## src/rtl/crc_append.sv

```systemverilog
// Frame packer that passes payload words through a one-deep output register and
// appends the external CRC unit's value as a trailer word after each frame.
module crc_append #(
   parameter int CNT_W = 16
) (
   input  logic             clk,
   input  logic             rst_n,
   input  logic [31:0]      s_data,
   input  logic             s_valid,
   input  logic             s_last,
   output logic             s_ready,
   output logic [31:0]      m_data,
   output logic             m_valid,
   output logic             m_last,
   input  logic             m_ready,
   output logic             crc_rst,
   output logic [31:0]      crc_data,
   output logic             crc_valid,
   input  logic [31:0]      crc_in,
   output logic [CNT_W-1:0] frame_len,
   output logic             frame_done
);

   typedef enum logic [1:0] {
      INIT,
      IDLE,
      DATA,
      TAIL
   } state_t;

   state_t             state_q, state_d;
   logic [31:0]        m_data_q, m_data_d;
   logic               m_valid_q, m_valid_d;
   logic               m_last_q, m_last_d;
   logic [CNT_W-1:0]   word_cnt_q, word_cnt_d;
   logic [CNT_W-1:0]   frame_len_q, frame_len_d;

   logic out_free;
   logic accept;
   logic load_trailer;

   always_comb begin
      // NOTE: every signal gets a default before any branch, so no latch can be inferred.
      state_d     = state_q;
      m_data_d    = m_data_q;
      m_valid_d   = m_valid_q;
      m_last_d    = m_last_q;
      word_cnt_d  = word_cnt_q;
      frame_len_d = frame_len_q;

      // The output register can take a new word when empty or draining this cycle.
      out_free     = !m_valid_q || m_ready;
      s_ready      = ((state_q == IDLE) || (state_q == DATA)) && out_free;
      accept       = s_valid && s_ready;
      load_trailer = (state_q == TAIL) && out_free;

      if (m_valid_q && m_ready) begin
         m_valid_d = 1'b0;
         m_last_d  = 1'b0;
      end

      case (state_q)
         INIT: state_d = IDLE;
         IDLE, DATA: begin
            if (accept) begin
               m_data_d  = s_data;
               m_valid_d = 1'b1;
               m_last_d  = 1'b0;
               if (state_q == IDLE) begin
                  word_cnt_d = CNT_W'(1);
               end else if (!(&word_cnt_q)) begin
                  word_cnt_d = word_cnt_q + CNT_W'(1);
               end
               state_d = s_last ? TAIL : DATA;
            end
         end
         TAIL: begin
            // crc_in already includes the last word: it was accepted on the edge entering TAIL.
            if (load_trailer) begin
               m_data_d    = crc_in;
               m_valid_d   = 1'b1;
               m_last_d    = 1'b1;
               frame_len_d = word_cnt_q;
               state_d     = IDLE;
            end
         end
      endcase

      crc_data   = s_data;
      crc_valid  = accept;
      crc_rst    = (state_q == INIT) || load_trailer;
      frame_done = load_trailer;
   end

   // NOTE: sequential state uses non-blocking assignments only, so all flops sample together.
   always_ff @(posedge clk or negedge rst_n) begin
      if (!rst_n) begin
         state_q     <= INIT;
         m_data_q    <= '0;
         m_valid_q   <= 1'b0;
         m_last_q    <= 1'b0;
         word_cnt_q  <= '0;
         frame_len_q <= '0;
      end else begin
         state_q     <= state_d;
         m_data_q    <= m_data_d;
         m_valid_q   <= m_valid_d;
         m_last_q    <= m_last_d;
         word_cnt_q  <= word_cnt_d;
         frame_len_q <= frame_len_d;
      end
   end

   assign m_data    = m_data_q;
   assign m_valid   = m_valid_q;
   assign m_last    = m_last_q;
   assign frame_len = frame_len_q;

endmodule
```

## config.mk

```make
export PLATFORM = ihp-sg13g2
export DESIGN_NAME = crc_append
export DESIGN_NICKNAME = d
export VERILOG_FILES = /design/src/rtl/crc_append.sv
export SDC_FILE = /design/constraint.sdc
export NUM_CORES = 1
export LEC_CHECK = 0
export BUFFER_PORTS_ARGS = -buffer_cell sg13g2_buf_4
export CAP_MARGIN = 5
export CORE_ASPECT_RATIO = 1.2
export CORE_UTILIZATION = 30
export DETAILED_ROUTE_END_ITERATION = 8
export GPL_TIMING_DRIVEN = 0
export PLACE_DENSITY = 0.57
export RECOVER_POWER = 25
export SLEW_MARGIN = 40
export SYNTH_ARGS = -nofsm -noshare
export SYNTH_HDL_FRONTEND = slang
export SYNTH_SLANG_ARGS = --single-unit
```

## constraint.sdc

```tcl
create_clock -name clk -period 2 [get_ports clk]
set_input_delay 0.2 -clock clk [delete_from_list [all_inputs] [get_ports clk]]
set_output_delay 0.2 -clock clk [all_outputs]
set_load 0.05 [all_outputs]
```

# ---- Word level (Yosys, flattened, before mapping)
# Cells that the tools add are included.
dict set report totals {
  ff_bits 68
  inputBits 69
  out_inout_bits 86
  elab_cells 46
}
dict set report classes {
  n_addsub 1
  eq_ne 6
  mux 17
  reduce_logical 16
}
# operator n
set ops {}
lappend ops {{$mux W32} 2}
lappend ops {{$pmux W32 S2} 1}
lappend ops {{$mux W16} 2}
lappend ops {{$add A16 B1 Y16 const B} 1}
lappend ops {{$reduce_and A16 Y1} 1}
lappend ops {{$mux W1} 7}
lappend ops {{$ne A2 B2 Y1 const B} 3}
lappend ops {{$pmux W2 S3} 1}
lappend ops {{$reduce_and A3 Y1} 2}
lappend ops {{$eq A2 B2 Y1 const B} 2}
lappend ops {{$logic_and A1 B1 Y1} 4}
lappend ops {{$mux W2} 2}
lappend ops {{$pmux W1 S2} 2}
lappend ops {{$reduce_and A2 Y1} 2}
lappend ops {{$logic_or A1 B1 Y1} 3}
lappend ops {{$eq A2 B1 Y1 const B} 1}
lappend ops {{$logic_not A2 Y1} 1}
lappend ops {{$reduce_bool A2 Y1} 1}
lappend ops {{$reduce_or A2 Y1} 1}
lappend ops {{$logic_not A1 Y1} 1}

# ---- Longest topological paths before layout
# Gate-level depths: netlist of the first run.
dict set report logic_depth {
  depth_word 6
  depth_mapped 7
  mapped_depth_nobuf 5
}

# ---- Least setup slack after synthesis of the first run
# OpenSTA, ideal clock, no wires.
dict set report synth_path {
  path_kind {reg-to-output}
  from {register m_valid_q, in the netlist m_valid}
  to {output port crc_rst}
  t_arrival_ns 1.307
  required_ns 1.800
  setup_slack_ns 0.493
  path_stages_with_launch 7
  path_buffers 2
  path_cell_list {dfrbpq_1 > nor2b_1 > nor2_1 > buf_2 > buf_2 > inv_1 > o21ai_1}
}
dict set report synth_between {
  elab_chain_len 4
}
# item line_no
set synth_rtl {}
lappend synth_rtl {{start: declaration} 33} ;# logic m_valid_q, m_valid_d;
lappend synth_rtl {{start signal: assignment} 107} ;# m_valid_q <= m_valid_d;
lappend synth_rtl {{$logic_not A1 Y1} 52} ;# out_free = !m_valid_q || m_ready;
lappend synth_rtl {{$logic_or A1 B1 Y1} 52}
lappend synth_rtl {{$logic_and A1 B1 Y1} 55} ;# load_trailer = (state_q == TAIL) && out_free;
lappend synth_rtl {{net frame_done} 21} ;# output logic frame_done
lappend synth_rtl {{$logic_or A1 B1 Y1} 91} ;# crc_rst = (state_q == INIT) || load_trailer;
lappend synth_rtl {{end: declaration} 16} ;# output logic crc_rst,
# The timed path passes the listed nets, and every way through them passes these cells.

# ---- Worst setup path after layout of the first run
dict set report layout_path {
  from {register state_q[0]}
  to {output port crc_rst}
}
dict set report layout_between {
  elab_chain_len 3
  elab_cells_between_ends 4
  cone_classes {eq/ne: 1; reduce/logical: 3}
}
# item line_no
set layout_rtl {}
lappend layout_rtl {{start: declaration} 31} ;# state_t state_q, state_d;
lappend layout_rtl {{start signal: assignment} 105} ;# state_q <= state_d;
lappend layout_rtl {{$eq A2 B2 Y1} 55}
lappend layout_rtl {{$logic_and A1 B1 Y1} 55}
lappend layout_rtl {{$logic_or A1 B1 Y1 *} 91}
# Every way passes the cells marked *; elsewhere a longest branch is shown, timed or not.

==> results of run 1 <==
==> worst max-delay path, cell delays in order, from the launching register on <==
cell	delay [ns]
dfrbpq_2	0.21
nand2_1	0.05
buf_1	0.09
buf_2	0.13
nor2_1	0.07
buf_2	0.09
buf_4	0.14
buf_2	0.13
buf_4	0.14
inv_1	0.04
o21ai_1	0.06
buf_4	0.17
==> power breakdown <==
group	internal (W)	switching [W]
registers	0.00236	0.000136
clock network	0.00121	0.000494
logic	0.00109	0.00133
total	0.00467	0.00196
==> flip-flops by register name (all words and copies together), names as in the netlist <==
signal      cells
m_last          1
m_data         32
m_valid         1
state_q         2
word_cnt_q     16
frame_len      16
==> logic make-up (layout without fill, tap and decap cells) <==
group / count (synthesis) / after routing
compound gates: 33 / 33
xor+xnor: 1 / 1
buf+inv: 61 / 268
flops: 68 / 68
mux: 81 / 81
simple gates: 72 / 72
==> Yosys cell counts <==
library cell and n:
mux2_1 80, dfrbpq_1 68, buf_1 37, nand2_1 19, inv_1 15, a21oi_1 11
a221oi_1 10, nand3_1 10, nor2_1 10, nor3_1 10, o21ai_1 8, and2_1 6
buf_2 6, nand4_1 4, buf_4 3, nor4_1 3, a22oi_1 2, nand2b_1 2
nand3b_1 2, nor2b_1 2, a21o_1 1, a21oi_2 1, and4_1 1, mux2_2 1
nor4_2 1, or2_2 1, or4_1 1, xnor2_1 1
==> path summary, 6_finish.rpt <==
check	from	cells after the start	slack, ns	to
max	state_q[0]	11	0.17	crc_rst
min	s_last	3	0.09	state_q[0]
max reg2reg	state_q[1]	7	0.41	m_data[20]
min reg2reg	word_cnt_q[6]	2	0.31	word_cnt_q[6]
max in group asynchronous	rst_n	5	0.94	word_cnt_q[15]
min in group asynchronous	rst_n	2	0.37	m_data[19]
==> stage by stage <==
stage                     setup WS [ns]  instances  hold WS, ns  area [um2]
after global routing             0.0370        523       0.0787        9290
final                             0.171        523       0.0899        9290
after CTS                       0.00188        523       0.0825        9510
after global placement            0.549        470        0.301        8510
after detailed placement         0.0461        494        0.309        8690
after floorplan                   0.493        316        0.283        6280
==> per-layer routing <==
metal	GRT usage	up-vias	wire length [um]
Metal5	0	-	0
Metal4	0	0	160
Metal3	0.114	33	7790
Metal2	0.166	1402	7920
Metal1	-	1555	-
==> final cells by class <==
cell class	count	area, um2	share of cell area
inverter	15	81.6	0.00879
sequential	68	3330	0.359
clock buffer	17	749	0.0807
buffer	46	367	0.0395
clock inverter	12	65.3	0.00703
timing repair buffer	178	2190	0.236
multi-input combinational	187	2500	0.269
==> repair_timing <==
item | 4_1_cts | 5_1_grt
endpoints found under the setup margin | 2 | 1
hold endpoints to repair | 0 | 0
hold buffers | 0 | 0
resized for setup | 3 | 3
==> layout by cell type, fill, tap and decap left out, drive strengths merged <==
master	n
a21o	1
a21oi	12
a221oi	10
a22oi	2
and2	6
and4	1
buf	240
dfrbpq	68
dlygate4sd2	1
inv	27
mux2	81
nand2	19
nand2b	2
nand3	10
nand3b	2
nand4	4
nor2	10
nor2b	2
nor3	10
nor4	4
o21ai	8
or2	1
or4	1
xnor2	1
==> metrics.yaml, run 1 <==
viasPerCell: 5.72
synth-seq-area-share: 0.531
synth_top_area_share: 0.531
fillers: 1207
worstSetupPathType: "register to output pin"
critPathLaunchType: "register"
report.power.total_w: 0.00663
cts_tree: "built"
fmax_ghz: 0.547
finClkSkew_ns: 0.00466
overflow: 0
setup_tns_ns: 0
rows: 41
taps: 0
grt_pass1_wl_um: 23700
grt_max_degree: 17
finalCritPeriodShare: 0.914
grt_usage: 0.0682
power_density_nw_per_um2: 714
first_pass_iters: 4
cts_sinks: 68
netlist_top_cells_area: "dfrbpq_1 (53%), mux2_1 (23%), buf_1 (4.3%)"
syn_area_um2: 6280
ys_ff_latch: 68
cts_made_buffers: 17
worstMarginPinSlew_ns: 0.401
synthesis.instances: 316
violations: "max-fanout violations"
setup_viol: 0
synth-compound-area-share: 0.0584
netlist-cell-type-count: 28
start_util: 0.308
area_delta_synth_final_pct: 47.9
synth_comb_area_leader: "multiplexers"
core_area_um2: 20400
post-cts-setup-buffers: 0
clock_path_buffers: 2
clkLatencyLatePin_ns: 0.29
wl_um: 15900
pin_count: 155
grt_setup_unrepaired: "no"
slew-limit-headroom: 0.840
crit_required_ns: 1.80
crit_fanout: 8
drv_fanout: 1
syn-num-nets: 385
min_path_type: "input pin to register"
die_w_um: 167
arrival_ns: 1.63
first_iter_violations: 142
grt_pass1_vias: 3196
status: "finished, violations left"
die-area_um2: 32300
portBuffers: 154
finalNetCount: 582
wl_per_cell_um: 30.3
drive_above_1_share: 0.296
finalMaxSlewViolations: 0
final_hold_viol_count: 0
antenna_cells: 0
h-tree-depth: 4
gp_congestion: 0.601
drcViolationCount: 0
antenna_found_initial: 0
vdd_drop_max_mv: 15.0
maxCapViolCount: 0
num_vias: 2990
die_h_um: 193
end_kind: "output pin"
ys_warn_count: 1
layout_min_cycle_time_ns: 1.83
antenna_left: 0
root_buffer: "buf_8"
syn_avg_cell_area_um2: 19.9
clk_pin_slew_worst_paths_ns: 0.03
power_leakage_nw: 771
synth_xor_area_frac: 0.00231
hpwlAfterDp_um: 13100
final_util: 0.456
netlist.top_cell.by_area: "dfrbpq_1"
synthSimpleGateAreaFrac: 0.103
synthMuxAreaShare: 0.234
Power figures use the tool's default switching activity.
==> run 2, diff against run 1 <==
--- a/config.mk
+++ b/config.mk
@@ -7,11 +7,10 @@
 export LEC_CHECK = 0
 export BUFFER_PORTS_ARGS = -buffer_cell sg13g2_buf_4
 export CAP_MARGIN = 5
-export CORE_ASPECT_RATIO = 1.2
 export CORE_UTILIZATION = 30
 export DETAILED_ROUTE_END_ITERATION = 8
 export GPL_TIMING_DRIVEN = 0
-export PLACE_DENSITY = 0.57
+export PLACE_DENSITY = 0.55
 export RECOVER_POWER = 25
 export SLEW_MARGIN = 40
 export SYNTH_ARGS = -nofsm -noshare
==> metrics.yaml, run 2 (synthesis gave the netlist of run 1 again) <==
status: "finished, violations left"
violations: "max-fanout violations"
reg2reg_from: "state_q[1]"
critPathMaxStageDelay_ns: 0.23  # +0.02 ns
first_pass_iters: 4  # unchanged
die_w_um: 180  # +7.5%
mostFrequentLayoutCell: "buf_4"
viasPerCell: 5.68  # -0.68%
final_hold_viol_count: 0  # unchanged
whs_ns: 0.0981  # +0.00820 ns
cts_sinks: 68  # unchanged
grt_max_degree: 17  # unchanged
min_path_type: "input pin to register"
start_util: 0.312  # +0.00372
antenna_left: 0  # unchanged
drive_above_1_share: 0.295  # -0.00135
finalMaxSlewViolations: 0  # unchanged
final_cells: 522  # -0.19%
arrival_ns: 1.60  # -0.03 ns
crit_end: "crc_rst"
root_buffer: "buf_8"
worstMarginPinSlew_ns: 0.387  # -0.0135 ns
finalCritPeriodShare: 0.899  # -0.0154
layout_min_cycle_time_ns: 1.80  # -0.0307 ns
wl_um: 15800  # -0.45%
dr_wl_metal4_um: 99  # -38%
grt_setup_unrepaired: "no"
slew-limit-headroom: 0.846  # +0.00537
cp_common_cell: "buf_4"
grt_usage: 0.0657  # -0.00249
cp_slowest_cell: "dfrbpq_1"
post-place-ws_ns: 0.0680  # +0.0219 ns
crit_fanout: 8  # unchanged
worstPathCellList: "nand2_1 -> buf_1 -> buf_4 -> nor2_1 -> buf_2 -> buf_4 -> buf_2 -> buf_4 -> inv_1 -> o21ai_1 -> buf_4"
antenna_cells: 0  # unchanged
r2r-end: "m_data[25]"
antenna_found_initial: 0  # unchanged
h-tree-depth: 4  # unchanged
crit_required_ns: 1.80  # about the same
worst-r2r-cell-count: 7  # unchanged
worstSetupPathType: "register to output pin"
dp_cells: 493  # -0.20%
drcViolationCount: 0  # unchanged
power_density_nw_per_um2: 715  # +0.18%
core_area_um2: 20100  # -1.2%
portBuffers: 154  # unchanged
drv_fanout: 1  # unchanged
grt_pass1_vias: 3252  # +1.8%
fmax_ghz: 0.556  # +1.7%
pin_count: 155  # unchanged
clock_path_buffers: 2  # unchanged
cp-startpoint: "state_q[0]"
taps: 0  # unchanged
area_delta_synth_final_pct: 47.9  # about the same
end_kind: "output pin"
wl_per_cell_um: 30.3  # -0.26%
overflow: 0  # unchanged
num_vias: 2964  # -0.87%
clkLatencyLatePin_ns: 0.29  # about the same
finClkSkew_ns: 0.00411  # -0.000547 ns
worst_slack_ns: 0.202  # +0.0307 ns
rows: 37  # -9.8%
first_iter_violations: 100  # -30%
ff2ff_setup_slack_ns: 0.34  # -0.07 ns
grt_pass1_wl_um: 23300  # -2.1%
ctsHoldBuffers: 0  # unchanged
clk_pin_slew_worst_paths_ns: 0.03  # about the same
power_leakage_nw: 759  # -1.4%
maxCapViolCount: 0  # unchanged
largest_reg_flops: 32  # unchanged
setup_viol: 0  # unchanged
vdd_drop_max_mv: 10.6  # -29%
setup_tns_ns: 0  # unchanged
wl_metal3_um: 8460  # +8.6%
wl_metal2_um: 7240  # -8.6%
fillers: 1165  # -3.5%
critPathLaunchType: "register"
die-area_um2: 32300  # -0.13%
die_h_um: 180  # -7.1%
hpwlAfterDp_um: 13000  # -0.88%
finalNetCount: 581  # -0.17%
cts_tree: "built"
final_cell_mix: "buf_4 (127), buf_1 (89), mux2_1 (80), dfrbpq_1 (68), inv_1 (27)"
cts_made_buffers: 17  # unchanged
gp_congestion: 0.484  # -20%
## run 2: worst max-delay path, delay by kind of cell (launching register included)
family	cells	cell delay, ns
AO/OA/AOI/OAI	1	0.05
buffers and inverters	8	0.90
flip-flops	1	0.23
AND/OR/NAND/NOR	2	0.13
## run 2: repair_timing
action,in CTS,in global routing
setup endpoints to repair,2,1
gates resized for setup,3,3
endpoints found under the hold margin,0,0
gates cloned,0,0
setup buffers,0,0
## run 2: cell type report
class | instances | area [um2] | share of cell area
inverters | 15 | 81.6 | 0.00879
clock buffers | 17 | 749 | 0.0807
flip-flops and latches | 68 | 3330 | 0.359
multi-input cells | 187 | 2500 | 0.269
repair buffers | 177 | 2190 | 0.236
clock inverters | 12 | 65.3 | 0.00704
plain buffers | 46 | 367 | 0.0395
## run 2: through the flow
stage | util | cell area [um2] | total power (W)
after floorplan | - | 6280 | 0.00405
after global placement | 0.423 | 8510 | 0.00492
after detailed placement | 0.431 | 8680 | 0.00497
after CTS | 0.472 | 9500 | 0.00672
after global routing | 0.461 | 9280 | 0.00690
final | 0.461 | 9280 | 0.00664
## run 2: metal layers
layer / GRT usage / share of wire / vias to the layer above
Metal1: - / - / 1557
Metal2: 0.143 / 0.46 / 1382
Metal3: 0.121 / 0.54 / 25
Metal4: 0.000280 / 0.0063 / 0
Metal5: 0 / 0 / -
## run 2: worst min path at each step
stage | to | slack (ns) | cells after the start | from
6_report | state_q[0] | 0.1 | 3 | s_last
5_1_grt | state_q[0] | 0.08 | 3 | s_last
4_1_cts | state_q[0] | 0.09 | 3 | s_last
3_5_place_dp | word_cnt_q[15] | 0.30 | 2 | word_cnt_q[15]
3_3_place_gp | m_last | 0.30 | 2 | m_last
2_1_floorplan | word_cnt_q[15] | 0.28 | 2 | word_cnt_q[15]
## run 2: where the power goes
part	switching [W]	internal (W)
logic	0.00133	0.00109
registers	0.000137	0.00236
clock network	0.000499	0.00121
==> run 3, diff against run 2 <==
--- a/config.mk
+++ b/config.mk
@@ -7,10 +7,12 @@
 export LEC_CHECK = 0
 export BUFFER_PORTS_ARGS = -buffer_cell sg13g2_buf_4
 export CAP_MARGIN = 5
+export CELL_PAD_IN_SITES_DETAIL_PLACEMENT = 1
+export CELL_PAD_IN_SITES_GLOBAL_PLACEMENT = 1
 export CORE_UTILIZATION = 30
 export DETAILED_ROUTE_END_ITERATION = 8
 export GPL_TIMING_DRIVEN = 0
-export PLACE_DENSITY = 0.55
+export PLACE_DENSITY = 0.67
 export RECOVER_POWER = 25
 export SLEW_MARGIN = 40
 export SYNTH_ARGS = -nofsm -noshare
==> metrics.yaml, run 3 (synthesis gave the netlist of run 1 again) <==
antenna_left: 0  # unchanged
p_seq_frac: 0.374  # -0.002
die_h_um: 180  # unchanged
grt_usage: 0.0715  # +0.00574
final_hold_viol_count: 0  # unchanged
p_sw_frac: 0.299  # +0.00249
num_vias: 2994  # +1.0%
setup_viol: 0  # unchanged
placed_area_um2: 8680  # unchanged
grt_pass1_vias: 3376  # +3.8%
grt_setup_unrepaired: "no"
viasPerCell: 5.74  # +1.0%
min_path_type: "input pin to register"
post-place-ws_ns: 0.0425  # -0.0255 ns
setup_tns_ns: 0  # unchanged
vdd_drop_max_mv: 6.54  # -39%
reg2reg_from: "state_q[1]"
final_cell_mix: "buf_4 (156), mux2_1 (80), dfrbpq_1 (68), buf_1 (61), inv_1 (27)"
cp.buffers_inverters: 8  # unchanged
worstSetupPathType: "register to output pin"
layout_min_cycle_time_ns: 1.81  # +0.00870 ns
first_iter_violations: 89  # -11%
min_to: "state_q[0]"
antenna_found_initial: 0  # unchanged
p_int_w: 0.00469  # +0.40%
power_density_nw_per_um2: 705  # -1.4%
cp_common_cell: "buf_4"
grt_max_degree: 17  # unchanged
critPathLaunchType: "register"
largest_reg_flops: 32  # unchanged
drcViolationCount: 0  # unchanged
register_area_um2: 3330  # unchanged
cts_tree: "built"
power_frac_comb: 0.367  # about the same
r2r-end: "m_data[26]"
cp_slowest_cell: "dfrbpq_1"
clkLatencyLatePin_ns: 0.29  # about the same
power_frac_clock: 0.259  # about the same
portBuffers: 154  # unchanged
die_w_um: 180  # unchanged
crit_family: "buffers and inverters"
wl_metal2_um: 8150  # +13%
overflow: 0  # unchanged
critPathMaxStageDelay_ns: 0.23  # about the same
cts_made_buffers: 17  # unchanged
cts_sinks: 68  # unchanged
worst_slack_ns: 0.193  # -0.00870 ns
violations: "max-fanout violations"
gp_congestion: 0.479  # -0.93%
dr_wl_metal4_um: 110  # +11%
finalCritPeriodShare: 0.903  # +0.00435
fmax_ghz: 0.554  # -0.48%
rows: 37  # unchanged
taps: 0  # unchanged
status: "finished, violations left"
finClkSkew_ns: 0.00463  # +0.000515 ns
post-cts-setup-buffers: 0  # unchanged
worst-r2r-cell-count: 7  # unchanged
wl_metal3_um: 8760  # +3.7%
wl_um: 17000  # +7.8%
antenna_cells: 0  # unchanged
end_kind: "output pin"
final_util: 0.471  # +0.0101
min_from: "s_last"
fin_area_um2: 9490  # +2.2%
clk_pin_slew_worst_paths_ns: 0.03  # about the same
clock_path_buffers: 2  # unchanged
hpwlAfterDp_um: 14100  # +8.3%
grt_pass1_wl_um: 25300  # +8.7%
h-tree-depth: 4  # unchanged
ff2ff_setup_slack_ns: 0.36  # +0.02 ns
drive_above_1_share: 0.351  # +0.0556
arrival_ns: 1.61  # about the same
worstMarginPinSlew_ns: 0.405  # +0.0176 ns
multi_input_area_um2: 2500  # unchanged
crit_fanout: 8  # unchanged
pin_count: 155  # unchanged
first_pass_iters: 4  # unchanged
finalMaxSlewViolations: 0  # unchanged
power_leakage_nw: 706  # -7.0%
slew-limit-headroom: 0.839  # -0.00702
mostFrequentLayoutCell: "buf_4"
maxCapViolCount: 0  # unchanged
start_util: 0.312  # unchanged
fillers: 1309  # +12%
drv_fanout: 1  # unchanged
die-area_um2: 32300  # unchanged
power_switching_w: 0.00200  # +1.6%
crit_required_ns: 1.80  # about the same
hold_depth: 3  # unchanged
wl_per_cell_um: 32.6  # +7.8%
finalNetCount: 581  # unchanged
worstPathCellList: "nand2_1 -> buf_1 -> buf_4 -> nor2_1 -> buf_2 -> buf_4 -> buf_2 -> buf_4 -> inv_1 -> o21ai_1 -> buf_4"
area_delta_synth_final_pct: 51.1
core_area_um2: 20100  # unchanged
root_buffer: "buf_8"
==> run 3: changes by cell type in the layout (fill, tap and decap cells not counted) <==
cell,before,now
buf_4,127,156
dlygate4sd2_1,1,0
buf_1,89,61
==> run 3: worst max path at each step <==
stage | start | endpoint | slack (ns) | depth (start not counted)
2_1_floorplan | m_valid | crc_rst | 0.49 | 6
3_3_place_gp | state_q[0] | crc_rst | 0.52 | 8
3_5_place_dp | state_q[0] | crc_rst | 0.04 | 11
4_1_cts | state_q[0] | crc_rst | 0.002 | 11
5_1_grt | state_q[0] | crc_rst | 0.03 | 11
6_report | state_q[0] | crc_rst | 0.19 | 11
==> run 3: per-stage QoR <==
step	instances	power, W	hold slack [ns]
after floorplan	316	0.00405	0.283
after global placement	470	0.00491	0.302
after detailed placement	493	0.00499	0.310
after CTS	522	0.00676	0.0716
after global routing	522	0.00697	0.0786
final	522	0.00669	0.0858
==> run 3: layout make-up <==
type,count,share of cell area
plain buffers,46,0.0386
multi-input cells,187,0.263
flip-flops and latches,68,0.351
clock inverters,12,0.00688
inverters,15,0.00861
clock buffers,17,0.0790
repair buffers,177,0.252
==> run 3: what timing repair did <==
action / CTS / global route
hold buffers: 0 / 0
setup endpoints to repair: 2 / 1
resized for setup: 3 / 3
==> run 3: power groups by stage <==
stage / combinational [W] / sequential, W / clock [W]
finish: 0.00246 / 0.00250 / 0.00173
global route: 0.00262 / 0.00253 / 0.00182
CTS: 0.00250 / 0.00250 / 0.00175
detailed placement: 0.00248 / 0.00252 / 0
global placement: 0.00240 / 0.00250 / 0
floorplan: 0.000987 / 0.00306 / 0
==> run 3: worst register-to-register path, stage by stage (launching register included) <==
cell      delay [ns]
dfrbpq_1        0.18
buf_4           0.10
buf_1           0.16
nand2_1         0.17
a21oi_1         0.25
buf_2           0.17
buf_1           0.25
mux2_1          0.23
==> run 3: metal layers <==
metal / GRT usage / part of all wire / vias to the layer above
Metal5: 0 / 0 / -
Metal4: 0 / 0.0065 / 0
Metal3: 0.126 / 0.51 / 23
Metal2: 0.163 / 0.48 / 1413
Metal1: - / - / 1558
